$ cat config.mk
export PLATFORM = ihp-sg13g2
export DESIGN_NAME = mc_core_param
export DESIGN_NICKNAME = d
export VERILOG_FILES = /design/src/rtl/mc_core_pkg.sv /design/src/rtl/mc_core_param_regfile.sv /design/src/rtl/mc_core_param.sv
export SDC_FILE = /design/constraint.sdc
export NUM_CORES = 2
export LEC_CHECK = 0
export BUFFER_PORTS_ARGS = -buffer_cell sg13g2_buf_2
export CAP_MARGIN = 0
export CORE_MARGIN = 30
export CORE_UTILIZATION = 58
export DETAILED_ROUTE_END_ITERATION = 12
export PLACE_DENSITY = 0.77
export REMOVE_ABC_BUFFERS = 1
export SETUP_SLACK_MARGIN = 0.2
export SLEW_MARGIN = 10
export SYNTH_ARGS = -nofsm -noshare
export SYNTH_HDL_FRONTEND = slang
export SYNTH_SLANG_ARGS = --single-unit
$ cat constraint.sdc
create_clock -name clk -period 2.55 [get_ports clk]
set_input_delay 0.1275 -clock clk [delete_from_list [all_inputs] [get_ports clk]]
set_output_delay 0.1275 -clock clk [all_outputs]
set_load 0.02 [all_outputs]
$ cat src/rtl/mc_core_pkg.sv
// Shared definitions for the parametrised multicycle MIPS-subset core:
// FSM state encoding, opcode/funct constants, ALU control encodings and the
// funct decoder used by the EXECUTE state.
package mc_core_pkg;

  typedef enum logic [3:0] {
    ST_FETCH,
    ST_DECODE,
    ST_MEMADR,
    ST_MEMREAD,
    ST_MEMWB,
    ST_MEMWRITE,
    ST_EXECUTE,
    ST_ALUWB,
    ST_BRANCH,
    ST_ADDIEX,
    ST_ADDIWB,
    ST_JUMP,
    ST_HALT
  } state_t;

  localparam logic [5:0] OP_RTYPE = 6'h00;
  localparam logic [5:0] OP_LW    = 6'h23;
  localparam logic [5:0] OP_SW    = 6'h2B;
  localparam logic [5:0] OP_BEQ   = 6'h04;
  localparam logic [5:0] OP_BNE   = 6'h05;
  localparam logic [5:0] OP_ADDI  = 6'h08;
  localparam logic [5:0] OP_J     = 6'h02;

  localparam logic [5:0] FN_ADD = 6'h20;
  localparam logic [5:0] FN_SUB = 6'h22;
  localparam logic [5:0] FN_AND = 6'h24;
  localparam logic [5:0] FN_OR  = 6'h25;
  localparam logic [5:0] FN_SLT = 6'h2A;

  localparam logic [2:0] ALU_AND = 3'b000;
  localparam logic [2:0] ALU_OR  = 3'b001;
  localparam logic [2:0] ALU_ADD = 3'b010;
  localparam logic [2:0] ALU_SUB = 3'b110;
  localparam logic [2:0] ALU_SLT = 3'b111;

  // Returns {valid, alu_ctl}; valid=0 marks an unsupported funct.
  function automatic logic [3:0] funct_decode(input logic [5:0] funct);
    case (funct)
      FN_ADD:  return {1'b1, ALU_ADD};
      FN_SUB:  return {1'b1, ALU_SUB};
      FN_AND:  return {1'b1, ALU_AND};
      FN_OR:   return {1'b1, ALU_OR};
      FN_SLT:  return {1'b1, ALU_SLT};
      default: return {1'b0, ALU_ADD};
    endcase
  endfunction

endpackage

$ cat src/rtl/mc_core_param_regfile.sv
// Register file for mc_core_param: 2**REG_AW registers of XLEN bits,
// two asynchronous read ports, one synchronous write port, register 0
// hardwired to zero.
module mc_regfile #(
  parameter int unsigned XLEN   = 32,
  parameter int unsigned REG_AW = 5
) (
  input  logic              clk,
  input  logic              reset_n,
  input  logic [REG_AW-1:0] ra1,
  input  logic [REG_AW-1:0] ra2,
  output logic [XLEN-1:0]   rd1,
  output logic [XLEN-1:0]   rd2,
  input  logic              we,
  input  logic [REG_AW-1:0] wa,
  input  logic [XLEN-1:0]   wd
);

  localparam int unsigned NREG = 2 ** REG_AW;

  logic [XLEN-1:0] regs [NREG];

  // Write port; writes to register 0 are dropped.
  always_ff @(posedge clk or negedge reset_n) begin
    if (!reset_n) begin
      for (int unsigned i = 0; i < NREG; i++) begin
        regs[i] <= '0;
      end
    end else if (we && (wa != '0)) begin
      regs[wa] <= wd;
    end
  end

  // Read ports return the pre-write value; register 0 always reads zero.
  always_comb begin
    rd1 = (ra1 == '0) ? '0 : regs[ra1];
    rd2 = (ra2 == '0) ? '0 : regs[ra2];
  end

endmodule

$ cat src/rtl/mc_core_param.sv
// Parametrised multicycle MIPS-subset core (lw, sw, add/sub/and/or/slt, beq,
// addi, j) with a req/ready memory handshake and a terminal HALT state for
// illegal opcodes/functs.
// Optional feature macro: MC_CORE_BNE_EN -- when defined, opcode 6'h05 (bne)
// is executed as a branch on A != B; otherwise it halts the core.
module mc_core_param #(
  parameter int unsigned     XLEN     = 32,
  parameter int unsigned     REG_AW   = 5,
  parameter logic [XLEN-1:0] RESET_PC = '0
) (
  input  logic            clk,
  input  logic            reset_n,
  output logic            mem_req,
  output logic            mem_we,
  output logic [XLEN-1:0] mem_addr,
  output logic [XLEN-1:0] mem_wdata,
  input  logic [XLEN-1:0] mem_rdata,
  input  logic            mem_ready,
  output logic            halted,
  output logic [XLEN-1:0] pc_dbg
);

  import mc_core_pkg::*;

  localparam logic [XLEN-1:0] PC_STEP = XLEN'(4);

  state_t            state, state_next;
  logic              run;
  logic [XLEN-1:0]   pc, a, b, alu_out, mdr;
  logic [31:0]       ir;

  logic [5:0]        op, funct;
  logic [REG_AW-1:0] rs, rt, rd;
  logic [XLEN-1:0]   sext;

  logic              alu_valid;
  logic [2:0]        alu_ctl;
  logic [XLEN-1:0]   alu_res;
  logic              br_take;
  logic              mem_fire;

  logic              rf_we;
  logic [REG_AW-1:0] rf_wa;
  logic [XLEN-1:0]   rf_wd, rf_rd1, rf_rd2;

  assign op     = ir[31:26];
  assign funct  = ir[5:0];
  assign rs     = ir[21 +: REG_AW];
  assign rt     = ir[16 +: REG_AW];
  assign rd     = ir[11 +: REG_AW];
  assign sext   = {{(XLEN-16){ir[15]}}, ir[15:0]};
  assign pc_dbg = pc;

  mc_regfile #(
    .XLEN   (XLEN),
    .REG_AW (REG_AW)
  ) u_regfile (
    .clk     (clk),
    .reset_n (reset_n),
    .ra1     (rs),
    .ra2     (rt),
    .rd1     (rf_rd1),
    .rd2     (rf_rd2),
    .we      (rf_we),
    .wa      (rf_wa),
    .wd      (rf_wd)
  );

  // ALU for R-type operations, controlled by the funct field.
  always_comb begin
    {alu_valid, alu_ctl} = funct_decode(funct);
    alu_res = a + b;
    case (alu_ctl)
      ALU_AND: alu_res = a & b;
      ALU_OR:  alu_res = a | b;
      ALU_SUB: alu_res = a - b;
      ALU_SLT: alu_res = {{(XLEN-1){1'b0}}, ($signed(a) < $signed(b))};
      default: alu_res = a + b;
    endcase
  end

  // Branch condition: equality for beq, inequality for bne when enabled.
  always_comb begin
    br_take = (a == b);
`ifdef MC_CORE_BNE_EN
    if (op == OP_BNE) begin
      br_take = (a != b);
    end
`endif
  end

  // State register; run holds off the first fetch request until the first
  // edge after reset release, so mem_req stays low throughout reset.
  always_ff @(posedge clk or negedge reset_n) begin
    if (!reset_n) begin
      state <= ST_FETCH;
      run   <= 1'b0;
    end else begin
      state <= state_next;
      run   <= 1'b1;
    end
  end

  // Next-state logic, memory interface and register-file write control.
  always_comb begin
    state_next = state;
    mem_req    = 1'b0;
    mem_we     = 1'b0;
    mem_addr   = alu_out;
    mem_wdata  = b;
    halted     = 1'b0;
    rf_we      = 1'b0;
    rf_wa      = rt;
    rf_wd      = alu_out;

    case (state)
      ST_FETCH: begin
        mem_req  = run;
        mem_addr = pc;
      end
      ST_MEMREAD:  mem_req = 1'b1;
      ST_MEMWRITE: begin
        mem_req = 1'b1;
        mem_we  = 1'b1;
      end
      ST_MEMWB: begin
        rf_we = 1'b1;
        rf_wd = mdr;
      end
      ST_ALUWB: begin
        rf_we = 1'b1;
        rf_wa = rd;
      end
      ST_ADDIWB: rf_we  = 1'b1;
      ST_HALT:   halted = 1'b1;
      default: ;
    endcase

    mem_fire = mem_req && mem_ready;

    case (state)
      ST_FETCH:    if (mem_fire) state_next = ST_DECODE;
      ST_DECODE: begin
        case (op)
          OP_LW, OP_SW: state_next = ST_MEMADR;
          OP_RTYPE:     state_next = ST_EXECUTE;
          OP_BEQ:       state_next = ST_BRANCH;
`ifdef MC_CORE_BNE_EN
          OP_BNE:       state_next = ST_BRANCH;
`endif
          OP_ADDI:      state_next = ST_ADDIEX;
          OP_J:         state_next = ST_JUMP;
          default:      state_next = ST_HALT;
        endcase
      end
      ST_MEMADR:   state_next = (op == OP_LW) ? ST_MEMREAD : ST_MEMWRITE;
      ST_MEMREAD:  if (mem_fire) state_next = ST_MEMWB;
      ST_MEMWB:    state_next = ST_FETCH;
      ST_MEMWRITE: if (mem_fire) state_next = ST_FETCH;
      ST_EXECUTE:  state_next = alu_valid ? ST_ALUWB : ST_HALT;
      ST_ALUWB:    state_next = ST_FETCH;
      ST_BRANCH:   state_next = ST_FETCH;
      ST_ADDIEX:   state_next = ST_ADDIWB;
      ST_ADDIWB:   state_next = ST_FETCH;
      ST_JUMP:     state_next = ST_FETCH;
      ST_HALT:     state_next = ST_HALT;
      default:     state_next = ST_HALT;
    endcase
  end

  // Datapath registers: PC, IR, operand latches, ALU result and memory data.
  always_ff @(posedge clk or negedge reset_n) begin
    if (!reset_n) begin
      pc      <= RESET_PC;
      ir      <= '0;
      a       <= '0;
      b       <= '0;
      alu_out <= '0;
      mdr     <= '0;
    end else begin
      case (state)
        ST_FETCH: begin
          if (mem_fire) begin
            ir <= mem_rdata[31:0];
            pc <= pc + PC_STEP;
          end
        end
        ST_DECODE: begin
          a       <= rf_rd1;
          b       <= rf_rd2;
          alu_out <= pc + (sext << 2);
        end
        ST_MEMADR:  alu_out <= a + sext;
        ST_MEMREAD: if (mem_fire) mdr <= mem_rdata;
        ST_EXECUTE: alu_out <= alu_res;
        ST_BRANCH:  if (br_take) pc <= alu_out;
        ST_ADDIEX:  alu_out <= a + sext;
        ST_JUMP:    pc <= {pc[XLEN-1:28], ir[25:0], 2'b00};
        default: ;
      endcase
    end
  end

endmodule

$ cat ihp-sg13g2_excerpts/config.mk
# Some lines of ihp-sg13g2/config.mk
# A value set with ?= is a default, which the design's own settings replace.
export DONT_USE_CELLS += \
sg13g2_lgcp_1 \
sg13g2_sighold \
sg13g2_slgcp_1 \
sg13g2_dfrbp_2
export IO_PLACER_V ?= Metal2
export IO_PLACER_H ?= Metal3
export CORE_MARGIN ?= 17.5
export PLACE_DENSITY ?= 0.65
export MIN_ROUTING_LAYER    ?= Metal2
export MAX_ROUTING_LAYER    ?= Metal5
$ cat ihp-sg13g2_excerpts/tech.lef
# Some lines of ihp-sg13g2/lef/sg13g2_tech.lef
LAYER Metal2
  TYPE ROUTING ;
  DIRECTION VERTICAL ;
  PITCH 0.48 ;
  WIDTH 0.20 ;
END Metal2
LAYER Metal3
  TYPE ROUTING ;
  DIRECTION HORIZONTAL ;
  PITCH 0.42 ;
  WIDTH 0.20 ;
END Metal3
LAYER Metal4
  TYPE ROUTING ;
  DIRECTION VERTICAL ;
  PITCH 0.48 ;
  WIDTH 0.20 ;
END Metal4
LAYER Metal5
  TYPE ROUTING ;
  DIRECTION HORIZONTAL ;
  PITCH 0.42 ;
  WIDTH 0.20 ;
END Metal5
# Some lines of ihp-sg13g2/lef/sg13g2_stdcell.lef
SITE CoreSite
  CLASS CORE ;
  SIZE 0.48 BY 3.78 ;
END CoreSite
$ cat ihp-sg13g2_excerpts/setRC.tcl
# Some lines of ihp-sg13g2/setRC.tcl
# Resistance in kohm and capacitance in pF, per um of wire. Final timing uses extracted values instead.
set_layer_rc -layer Metal2 -resistance 2.53519E-03 -capacitance 1.69121E-04
set_layer_rc -layer Metal3 -resistance 1.54329E-03 -capacitance 1.82832E-04
set_layer_rc -layer Metal4 -resistance 6.31424E-04 -capacitance 1.66454E-04
set_layer_rc -layer Metal5 -resistance 6.84051E-04 -capacitance 8.57431E-05
set_wire_rc -signal -resistance 2.07259E-03 -capacitance 1.73072E-04
set_wire_rc -clock -resistance 2.48603E-03 -capacitance 1.44812E-04
$ cat ihp-sg13g2_excerpts/cells.lib
/* An excerpt, not the whole library; the values are those that the flow read. It holds, for a
   selection of cell families, the type with the most total area after synthesis. Some cells of the
   worst setup path after layout are included. Delay tables are given for some arcs of that path. Of
   an arc's conditions, only those that set its delay on the path are kept. Further tables are
   examples, with their first few index points only. Other cells, attributes and tables are omitted.
   */
/* ihp-sg13g2/lib/sg13g2_stdcell_typ_1p20V_25C.lib */
library (sg13g2_stdcell_typ_1p20V_25C) {
  delay_model : table_lookup;
  capacitive_load_unit (1,pf);
  leakage_power_unit : "1pW";
  time_unit : "1ns";
  voltage_unit : "1V";
  input_threshold_pct_fall : 50;
  input_threshold_pct_rise : 50;
  nom_temperature : 25;
  nom_voltage : 1.2;
  output_threshold_pct_fall : 50;
  output_threshold_pct_rise : 50;
  slew_lower_threshold_pct_fall : 20;
  slew_lower_threshold_pct_rise : 20;
  slew_upper_threshold_pct_fall : 80;
  slew_upper_threshold_pct_rise : 80;
  operating_conditions (sg13g2_stdcell_typ_1p20V_25C) {
    process : 1;
    temperature : 25;
    voltage : 1.2;
  }
  lu_table_template (TIMING_DELAY_7x7ds1) {
    variable_1 : input_net_transition;
    variable_2 : total_output_net_capacitance;
  }
  power_lut_template (passive_POWER_7x1ds1) {
    variable_1 : input_transition_time;
  }
  cell (sg13g2_a221oi_1) {
    area : 14.5152;
    pin (Y) {
      direction : "output";
      function : "!((A1*A2)+(B1*B2)+C1)";
      timing () {
        related_pin : "B1";
        timing_sense : negative_unate;
        timing_type : combinational;
        when : "(A1 * !A2 * B2 * !C1)";
        cell_rise (TIMING_DELAY_7x7ds1) {
          index_1 ("0.0186, 0.0966, 0.174, 0.3294, 0.6408, 1.263, 2.5074");
          index_2 ("0.001, 0.0234, 0.039, 0.0648, 0.108, 0.18, 0.3");
          values ( \
            "0.0954356, 0.296232, 0.433787, 0.660945, 1.04095, 1.67418, 2.72955", \
            "0.122105, 0.32595, 0.464102, 0.691878, 1.0722, 1.70558, 2.76193", \
            "0.141586, 0.351917, 0.490416, 0.718543, 1.0994, 1.73289, 2.78956", \
            "0.169938, 0.40228, 0.54362, 0.772564, 1.15366, 1.78748, 2.84372", \
            "0.207464, 0.48954, 0.64349, 0.881386, 1.26593, 1.90095, 2.95675", \
            "0.254606, 0.618826, 0.801697, 1.06937, 1.4767, 2.12261, 3.17955", \
            "0.323366, 0.80188, 1.03714, 1.36095, 1.83484, 2.5348, 3.6255" \
          );
        }
      }
    }
    pin (A1) {
      direction : "input";
      capacitance : 0.00296655;
    }
    pin (A2) {
      direction : "input";
      capacitance : 0.00300247;
    }
    pin (B1) {
      direction : "input";
      capacitance : 0.00292453;
    }
    pin (B2) {
      direction : "input";
      capacitance : 0.00302059;
    }
    pin (C1) {
      direction : "input";
      capacitance : 0.0028559;
    }
  }
  cell (sg13g2_buf_1) {
    area : 7.2576;
    cell_leakage_power : 110.317;
    pin (X) {
      direction : "output";
      function : "A";
    }
    pin (A) {
      direction : "input";
      capacitance : 0.00226339;
    }
  }
  cell (sg13g2_dfrbpq_1) {
    area : 48.9888;
    cell_leakage_power : 510.516;
    pin (Q) {
      direction : "output";
      function : "IQ";
    }
    pin (CLK) {
      direction : "input";
      capacitance : 0.00276968;
      internal_power () {
        rise_power (passive_POWER_7x1ds1) {
          index_1 ("0.0186, 0.0966, 0.174");
          values ( \
            "0.0110468, 0.0106605, 0.0106869" \
          );
        }
      }
    }
    pin (D) {
      direction : "input";
      capacitance : 0.00141962;
    }
    pin (RESET_B) {
      direction : "input";
      capacitance : 0.00508666;
    }
    ff (IQ,IQN) {
      clear : "RESET_B'";
      clocked_on : "CLK";
      next_state : "D";
    }
  }
  cell (sg13g2_mux2_1) {
    area : 18.144;
    pin (X) {
      direction : "output";
      function : "(!S*A0)+(S*A1)";
      timing () {
        related_pin : "S";
        timing_sense : positive_unate;
        timing_type : combinational;
        when : "(!A0 * A1)";
        cell_fall (TIMING_DELAY_7x7ds1) {
          index_1 ("0.0186, 0.0966, 0.174, 0.3294, 0.6408, 1.263, 2.5074");
          index_2 ("0.001, 0.0234, 0.039, 0.0648, 0.108, 0.18, 0.3");
          values ( \
            "0.108231, 0.174103, 0.210186, 0.268315, 0.364718, 0.52482, 0.791297", \
            "0.13872, 0.20482, 0.241274, 0.299409, 0.395742, 0.555853, 0.822246", \
            "0.160688, 0.228133, 0.264794, 0.323126, 0.419581, 0.579726, 0.846489", \
            "0.194421, 0.265247, 0.302119, 0.360774, 0.4575, 0.617735, 0.884337", \
            "0.242293, 0.319649, 0.357619, 0.416473, 0.513441, 0.673999, 0.940927", \
            "0.305747, 0.394415, 0.434667, 0.494957, 0.591891, 0.752426, 1.01931", \
            "0.392534, 0.498699, 0.543199, 0.606752, 0.705641, 0.86717, 1.13446" \
          );
        }
      }
    }
    pin (A0) {
      direction : "input";
      capacitance : 0.00278055;
    }
    pin (A1) {
      direction : "input";
      capacitance : 0.00288461;
    }
    pin (S) {
      direction : "input";
      capacitance : 0.00505031;
    }
  }
  cell (sg13g2_mux4_1) {
    area : 38.1024;
    cell_leakage_power : 464.975;
    pin (X) {
      direction : "output";
      function : "(A0*(!S0*!S1))+(A1*(S0*!S1))+(A2*(!S0*S1))+(A3*(S0*S1))";
    }
    pin (A0) {
      direction : "input";
      capacitance : 0.0027824;
    }
    pin (A1) {
      direction : "input";
      capacitance : 0.00275974;
    }
    pin (A2) {
      direction : "input";
      capacitance : 0.00278105;
    }
    pin (A3) {
      direction : "input";
      capacitance : 0.00284281;
    }
    pin (S0) {
      direction : "input";
      capacitance : 0.00824878;
    }
    pin (S1) {
      direction : "input";
      capacitance : 0.00501805;
    }
  }
  cell (sg13g2_nand2_1) {
    area : 7.2576;
    cell_leakage_power : 81.2456;
    pin (Y) {
      direction : "output";
      function : "!(A*B)";
    }
    pin (A) {
      direction : "input";
      capacitance : 0.00288593;
    }
    pin (B) {
      direction : "input";
      capacitance : 0.00297812;
    }
  }
  cell (sg13g2_o21ai_1) {
    area : 9.072;
    cell_leakage_power : 126.64;
    pin (Y) {
      direction : "output";
      function : "!((A1+A2)*B1)";
    }
    pin (A1) {
      direction : "input";
      capacitance : 0.00337155;
    }
    pin (A2) {
      direction : "input";
      capacitance : 0.0033406;
    }
    pin (B1) {
      direction : "input";
      capacitance : 0.00320963;
    }
  }
}
# [Yosys cells after proc, flatten, opt, wreduce, memory -nomap -nowiden]
# Cells that the tools add are included.
[totals] register_bits=1221 in_bits=35 out_inout_bits=99
[op_classes] add_sub_neg=5 order_cmp=5 n_eq_ne=30 n_mux=31 bitwise=6 n_reduce_logical=22
[op_table] op="bitwise mux 1024 bit" n=1
[op_table] op="2-to-1 mux 32 bit" n=11
[op_table] op="binary-select mux 32 bit (select 5 bit)" n=2
[op_table] op="one-hot mux 32 bit (3 select lines)" n=2
[op_table] op="demux 32 bit (select 5 bit)" n=1
[op_table] op="one-hot mux 32 bit (4 select lines)" n=1
[op_table] op="adder 32 bit" n=3
[op_table] op="equality test 6 bit, second input constant" n=7
[op_table] op="one-hot mux 4 bit (5 select lines)" n=2
[op_table] op="adder 32 x 3 -> 32 bit, second input constant" n=1
[op_table] op="bitwise AND 32 bit" n=1
[op_table] op="equality test 32 bit" n=1
[op_table] op="< comparator 32 bit" n=1
[op_table] op="bitwise OR 32 bit" n=1
[op_table] op="one-hot mux 4 bit (8 select lines)" n=1
[op_table] op="subtractor 32 bit" n=1
[op_table] op="equality test 4 bit, second input constant" n=5
[op_table] op="greater-or-equal comparator 6 bit, second input constant" n=3
[op_table] op="NOT 5 -> 6 bit" n=3
[op_table] op="equality test 4 x 3 -> 1 bit, second input constant" n=4
[op_table] op="2-to-1 mux 4 bit" n=4
[op_table] op="zero test 5 bit" n=2
[op_table] op="equality test 4 x 2 -> 1 bit, second input constant" n=2
[op_table] op="!= test 2 bit, second input constant" n=4
[op_table] op="other kinds (25)" n=35

# [Longest topological paths before layout]
[depth] word_depth=8 depth_mapped=19

# [Hierarchy]
# From an unflattened synthesis, not the netlist that was laid out.
[hier_totals] cells_unflattened=6298 hier_area_um2=134572.2
[modules_own_cells] mod="mc_regfile" n_inst=1 cells_per_inst=3679 area_per_inst_um2=100618.6 seq_area_each_um2=48596.9
[modules_own_cells] mod="mc_core_param" n_inst=1 cells_per_inst=2619 area_per_inst_um2=33953.5 seq_area_each_um2=9650.8

# [Worst setup path before layout]
# Ideal clock, no wire load.
[synth_path] path_kind="reg2reg" from="register b[6], in the netlist mem_wdata[6]" to="register alu_out[31]" setup_time_ps=128 t_arrival_ps=2169 required_time_ps=2422 slack_ps=253 path_stages_with_launch=18 n_path_buf=4 synth_period_minus_slack_ps=2297 path_cell_list="dfrbpq_1 buf_16 xor2_1 nand4_1 a221oi_1 buf_4 o21ai_1 nand3_1 buf_4 a21oi_2 a221oi_1 buf_8 a22oi_1 nor3_2 a221oi_1 or4_1 and4_1 o21ai_1"
[synth_via] elab_chain_len=3 elab_cells_between_ends=4 classes_between="2 x add/sub; 2 x mux"
[synth_rtl] element="start: declaration" line="mc_core_param.sv:29" text="logic [XLEN-1:0] pc, a, b, alu_out, mdr;"
[synth_rtl] element="start signal: assignment" line="mc_core_param.sv:190" text="b <= rf_rd2;"
[synth_rtl] element="adder 32 bit or subtractor 32 bit (tied branches)" line="mc_core_param.sv:78, mc_core_param.sv:76"
[synth_rtl] element="one-hot mux 32 bit (4 select lines) (*)" line="mc_core_param.sv:73" text="case (alu_ctl)"
[synth_rtl] element="one-hot mux 32 bit (3 select lines) (*)" line="mc_core_param.sv:181" text="case (state)"
[synth_rtl] element="end signal: assignment" line="mc_core_param.sv:191" text="alu_out <= pc + (sext << 2);"
[synth_rtl] element="end signal: assignment" line="mc_core_param.sv:193" text="ST_MEMADR: alu_out <= a + sext;"
[synth_rtl] element="end signal: assignment" line="mc_core_param.sv:195" text="ST_EXECUTE: alu_out <= alu_res;"
[synth_rtl] element="end: declaration" line="mc_core_param.sv:29"
# Every way passes the cells marked *; elsewhere a longest branch is shown, timed or not.
# A chain may end at the register's enable or synchronous reset.

# [Worst setup path after layout]
[layout_path] from="register a[0]" to="register alu_out[28]"
[layout_via] elab_chain_len=3 elab_cells_between_ends=5 classes_between="3 x add/sub; 2 x mux"
[layout_rtl] element="start: declaration" line="mc_core_param.sv:29"
[layout_rtl] element="start signal: assignment" line="mc_core_param.sv:189" text="a <= rf_rd1;"
[layout_rtl] element="adder 32 bit or subtractor 32 bit (tied branches)" line="mc_core_param.sv:78, mc_core_param.sv:76"
[layout_rtl] element="one-hot mux 32 bit (4 select lines)" line="mc_core_param.sv:73"
[layout_rtl] element="one-hot mux 32 bit (3 select lines) (*)" line="mc_core_param.sv:181"
# Marked as above.

# [Cells and area after synthesis, for the excerpt's cell types]
[synth_cell_usage] lib_cell="dfrbpq_1" n=1189 area_um2=58247.7
[synth_cell_usage] lib_cell="mux4_1" n=526 area_um2=20041.9
[synth_cell_usage] lib_cell="o21ai_1" n=1349 area_um2=12238.1
[synth_cell_usage] lib_cell="nand2_1" n=1256 area_um2=9115.5
[synth_cell_usage] lib_cell="buf_1" n=722 area_um2=5240.0
[synth_cell_usage] lib_cell="mux2_1" n=224 area_um2=4064.3
[synth_cell_usage] lib_cell="a221oi_1" n=93 area_um2=1349.9
[synth_cell_usage] lib_cell="other types (30)" n=1699 area_um2=16586.5
[synth_cell_usage] lib_cell="all cells" n=7058 area_um2=126883.9

# [Slew, load and delay along the final worst setup path]
# With extracted wires. A load is pins plus wire; the timer also models wire resistance, so a delay can differ from the table's value at that load.
[layout_path_start] path_kind="reg2reg" launch_clock_arrival_ns=0.4146
[layout_arcs] lib_cell="dfrbpq_2" pins="CLK -> Q" edge_in_out="rise -> fall" input_wire_delay_ns=0.0000 in_slew_ns=0.0238 output_load_pF=0.0153 cell_delay_ns=0.1887 out_arrival_ns=0.6033
[layout_arcs] lib_cell="buf_8" pins="A -> X" edge_in_out="fall -> fall" input_wire_delay_ns=0.0001 in_slew_ns=0.0364 output_load_pF=0.0264 cell_delay_ns=0.0804 out_arrival_ns=0.6837
[layout_arcs] lib_cell="buf_1" pins="A -> X" edge_in_out="fall -> fall" input_wire_delay_ns=0.0005 in_slew_ns=0.0255 output_load_pF=0.0032 cell_delay_ns=0.0611 out_arrival_ns=0.7453
[layout_arcs] lib_cell="buf_2" pins="A -> X" edge_in_out="fall -> fall" input_wire_delay_ns=0.0000 in_slew_ns=0.0205 output_load_pF=0.0106 cell_delay_ns=0.0748 out_arrival_ns=0.8201
[layout_arcs] lib_cell="and3_1" pins="A -> X" edge_in_out="fall -> fall" input_wire_delay_ns=0.0002 in_slew_ns=0.0286 output_load_pF=0.0084 cell_delay_ns=0.0837 out_arrival_ns=0.9039
[layout_arcs] lib_cell="a221oi_1" pins="C1 -> Y" edge_in_out="fall -> rise" input_wire_delay_ns=0.0001 in_slew_ns=0.0372 output_load_pF=0.0139 cell_delay_ns=0.1643 out_arrival_ns=1.0683
[layout_arcs] lib_cell="o21ai_1" pins="A1 -> Y" edge_in_out="rise -> fall" input_wire_delay_ns=0.0001 in_slew_ns=0.2410 output_load_pF=0.0120 cell_delay_ns=0.1621 out_arrival_ns=1.2305
[layout_arcs] lib_cell="buf_1" pins="A -> X" edge_in_out="fall -> fall" input_wire_delay_ns=0.0001 in_slew_ns=0.1102 output_load_pF=0.0058 cell_delay_ns=0.1013 out_arrival_ns=1.3318
[layout_arcs] lib_cell="a221oi_1" pins="B1 -> Y" edge_in_out="fall -> rise" input_wire_delay_ns=0.0001 in_slew_ns=0.0302 output_load_pF=0.0090 cell_delay_ns=0.1715 out_arrival_ns=1.5034
[layout_arcs] lib_cell="nor4_2" pins="D -> Y" edge_in_out="rise -> fall" input_wire_delay_ns=0.0002 in_slew_ns=0.1758 output_load_pF=0.0178 cell_delay_ns=0.0959 out_arrival_ns=1.5994
[layout_arcs] lib_cell="a21o_1" pins="B1 -> X" edge_in_out="fall -> fall" input_wire_delay_ns=0.0004 in_slew_ns=0.0697 output_load_pF=0.0108 cell_delay_ns=0.1396 out_arrival_ns=1.7394
[layout_arcs] lib_cell="a22oi_1" pins="A1 -> Y" edge_in_out="fall -> rise" input_wire_delay_ns=0.0002 in_slew_ns=0.0493 output_load_pF=0.0212 cell_delay_ns=0.1855 out_arrival_ns=1.9252
[layout_arcs] lib_cell="or3_1" pins="C -> X" edge_in_out="rise -> rise" input_wire_delay_ns=0.0005 in_slew_ns=0.2085 output_load_pF=0.0068 cell_delay_ns=0.1405 out_arrival_ns=2.0661
[layout_arcs] lib_cell="nand3_1" pins="A -> Y" edge_in_out="rise -> fall" input_wire_delay_ns=0.0000 in_slew_ns=0.0431 output_load_pF=0.0104 cell_delay_ns=0.1108 out_arrival_ns=2.1770
[layout_arcs] lib_cell="buf_2" pins="A -> X" edge_in_out="fall -> fall" input_wire_delay_ns=0.0002 in_slew_ns=0.1117 output_load_pF=0.0084 cell_delay_ns=0.1122 out_arrival_ns=2.2894
[layout_arcs] lib_cell="mux2_1" pins="S -> X" edge_in_out="fall -> fall" input_wire_delay_ns=0.0002 in_slew_ns=0.0289 output_load_pF=0.0067 cell_delay_ns=0.1289 out_arrival_ns=2.4184
[layout_arcs] lib_cell="xnor2_1" pins="B -> Y" edge_in_out="fall -> fall" input_wire_delay_ns=0.0001 in_slew_ns=0.0448 output_load_pF=0.0035 cell_delay_ns=0.0929 out_arrival_ns=2.5114
[layout_arcs] lib_cell="a221oi_1" pins="A2 -> Y" edge_in_out="fall -> rise" input_wire_delay_ns=0.0000 in_slew_ns=0.0492 output_load_pF=0.0077 cell_delay_ns=0.1900 out_arrival_ns=2.7013
[layout_arcs] lib_cell="a22oi_1" pins="B2 -> Y" edge_in_out="rise -> fall" input_wire_delay_ns=0.0001 in_slew_ns=0.1610 output_load_pF=0.0030 cell_delay_ns=0.0834 out_arrival_ns=2.7849
[layout_path_end] t_arrival_ns=2.7849 required_time_ns=2.8443 slack_ns=0.0594

==> results.md <==
* CP max-delay cell: dfrbpq_2
* Final WL at 348 mm
* Power Density at 304 nW/um^2
* Area growth, synth to finish at 13.2%
* Share of the synthesized area in the top cell type at 0.459
* Failing checks: max-fanout violations
* RSZ-0062 raised after global routing: yes
* Setup CP Type: reg -> reg
* DR vias at 64100
* Number of global-route vias before repair at 59600
* First-pass GRT wire length at 496 mm
* Sequential area share after synthesis at 0.459
* Fin crit share at 0.977
* Ratio of cells with drive above 1 in the final layout at 0.0927
* CP max FO at 5
* Endpoints failing setup at 0
* Metal4 wire len at 37.6 mm
* Cell Chain, Critical Path: buf_8 > buf_1 > buf_2 > and3_1 > a221oi_1 > o21ai_1 > buf_1 > a221oi_1 > nor4_2 > a21o_1 > a22oi_1 > or3_1 > nand3_1 > buf_2 > mux2_1 > xnor2_1 > a221oi_1 > a22oi_1
* Status: finished, violations left
* Max-fanout violation count at 1
* Area of the mapped netlist at 127000 um^2
* Metal3 Usage GRT at 0.242
* Clk buf depth at 4
* #FFs+latches synth at between 1000 and 1500
* Fmax at 402 MHz
* Routed wire per std cell at 43.1 um
* Worst endpoint data arrival time at between 2000 and 3000 ps
* Area contributors post-synth: dfrbpq_1, mux4_1, o21ai_1, nand2_1, buf_1
* H-tree lvl count at 5
* TritonCTS clock tree: built
* Die Footprint at about 280000 um^2
* Mapped Cells at 7058
* GRT Residual Overflow at 0
* Antenna-violating nets left at 0
* Peak VDD IR at 0.0236 V
* Vias/cell at 7.95
* Slew margin rel. at 0.758
* CP endpoint kind: register
* Initial core utilization at 0.584
* Critical Path Start Type: register
* TritonCTS Sinks at between 1000 and 1500
* Commonest cells in the netlist: o21ai_1, nand2_1, dfrbpq_1
* Metal4 Resource Use GR at 0.0221
* Post-DP HPWL at approximately 270 mm
* Cell family with the largest share of critical-path delay: compound AO/OA/AOI/OAI gates
* Hold Crit Start: mem_rdata[26]
* Initial antenna violation count at 0
* Largest net degree at the start of global routing at 17
* Bufs and invs on worst path at 5
* Number of port buffers at 133
* CTS Root Cell: buf_16
* Crit path largest cell delay at roughly 190 ps
* Cell repeated most along the worst path: a221oi_1
* Worst hold-check path type: in -> reg
* FP Rows at between 100 and 150
* Final Hold Viols at 0
* Nets at 8081
* GRT Overall Usage at 0.154
* GR Layer Usage Metal2 at 0.362
* Worst-path clk slew at about 30 ps
* Core box area at 217000 um^2
* Syn avg cell area at between 15 and 20 um^2
* Slew Limit Fails at 0
* R2R Setup Slk at a little under 60 ps
* Wl on Metal2 at around 150 mm
* Actual slew at the worst max-slew pin at between 600 and 700 ps
* Crit path from: a[0]$_DFFE_PN0P_
* Placed insts at roughly 7700
* Setup Skew at 22.7 ps
* Routed length on Metal3 at roughly 150 mm
* Ys flop type: dfrbpq_1
* Top Ports at 134
* Die H at 528 um
* Yosys top cell by area: dfrbpq_1
* Most frequent cell after synthesis: o21ai_1
* Tmin final at 2490 ps
* Max_cap viols at 0
* Grt peak-use layer: Metal2
* Worst EP required at 2840 ps
* Total Power at roughly 44 mW
* TritonCTS buffer count at 198
* Die width at ~530 um
* Initial DRC count at 6041
* Setup TNS at 0 ps
* Post-route insts no fill at 8060
* DR DRC count at 0
* DR pass1 iterations at 8
* Worst skew pair latency at 440 ps
* Netlist cell types at 37
* Synth Warn # at 1
* Tapcell count at 0
* Pleak at 5630 nW
* Final Wtd Congestion at 0.564
* Reg2reg start: a[0]$_DFFE_PN0P_
power by group:
part	switching, mW	internal (mW)
registers	0.000130	25.2
logic	0.309	0.0988
clock network	6.10	11.9
total	6.41	37.3
cells by family after synthesis:
family / Yosys count / share of synthesized area
DFF: 1189 / 0.459
muxes: 750 / 0.190
AOI/OAI and AO/OA: 1891 / 0.143
other: 1 / 0.0000572
xor gates and xnor gates: 155 / 0.0177
buffers and inverters: 1039 / 0.0625
and+or+nand+nor: 2033 / 0.128
metrics by stage:
stage          setup slack (ps)  hold WS (ps)  cell area (um^2)   util
2_1_floorplan             -6260           225            120000      -
3_3_place_gp               37.7           280            132000  0.609
3_5_place_dp              -3.35           288            132000  0.609
4_1_cts                     158           138            143000  0.658
5_1_grt                   -66.1           158            144000  0.661
6_report                   59.4           262            144000  0.661
what timing repair did:
item | 4_1_cts | 5_1_grt
setup buffers | 46 | 52
hold buffers | 34 | 0
endpoints found under the hold margin | 68 | 0
setup endpoints to repair | 82 | 196
pin swaps | 22 | 88
resized for setup | 19 | 89
worst paths after layout:
| check | endpoint | cells past startpoint |
|---|---|---|
| setup / recovery | alu_out[28]$_DFFE_PN0P_ | 18 |
| hold / removal | mdr[26]$_DFFE_PN0P_ | 3 |
| setup reg to reg | alu_out[28]$_DFFE_PN0P_ | 18 |
| hold reg to reg | u_regfile.regs[361]$_DFFE_PN0P_ | 2 |
| max in group asynchronous | u_regfile.regs[187]$_DFFE_PN0P_ | 7 |
| min in group asynchronous | u_regfile.regs[483]$_DFFE_PN0P_ | 3 |
worst min-delay path, cell delays in order:
cell and delay (ps):
dlygate4sd3_1 340, buf_2 80, mux2_1 90
final cells by class:
cell class,instances,area (um^2)
diodes,3,16.3
multi-input cells,4829,60900
fillers,9606,73600
flip-flops and latches,1189,58300
clock inverters,2,12.7
repair buffers,1656,13900
inverters,171,934
clock buffers,209,9480
tie cells,1,7.26
flip-flops by register name, summed over array words and instances, names as in the netlist:
name	cells
pc_dbg	32
state	4
run	1
mem_wdata	32
alu_out	32
ir	32
a	32
u_regfile.regs	992
mdr	32
cell usage in the layout (no fill, tap or decap), types with 93 or more instances in the layout:
| cell | instances |
|---|---|
| inv_1 | 170 |
| xnor2_1 | 98 |
| dfrbpq_1 | 1170 |
| a22oi_1 | 163 |
| buf_2 | 366 |
| nor2_1 | 245 |
| buf_16 | 209 |
| a221oi_1 | 93 |
| a21oi_1 | 222 |
| o21ai_1 | 1349 |
| nand2_1 | 1253 |
| mux2_1 | 224 |
| mux4_1 | 526 |
| buf_1 | 1168 |
per-layer routing:
metal   vias up  part of all wire
Metal3     4435              0.44
Metal4      161              0.11
Metal5        -            0.0071
Metal1    28600                 -
Metal2    30900              0.45
Power figures use the tool's default switching activity.
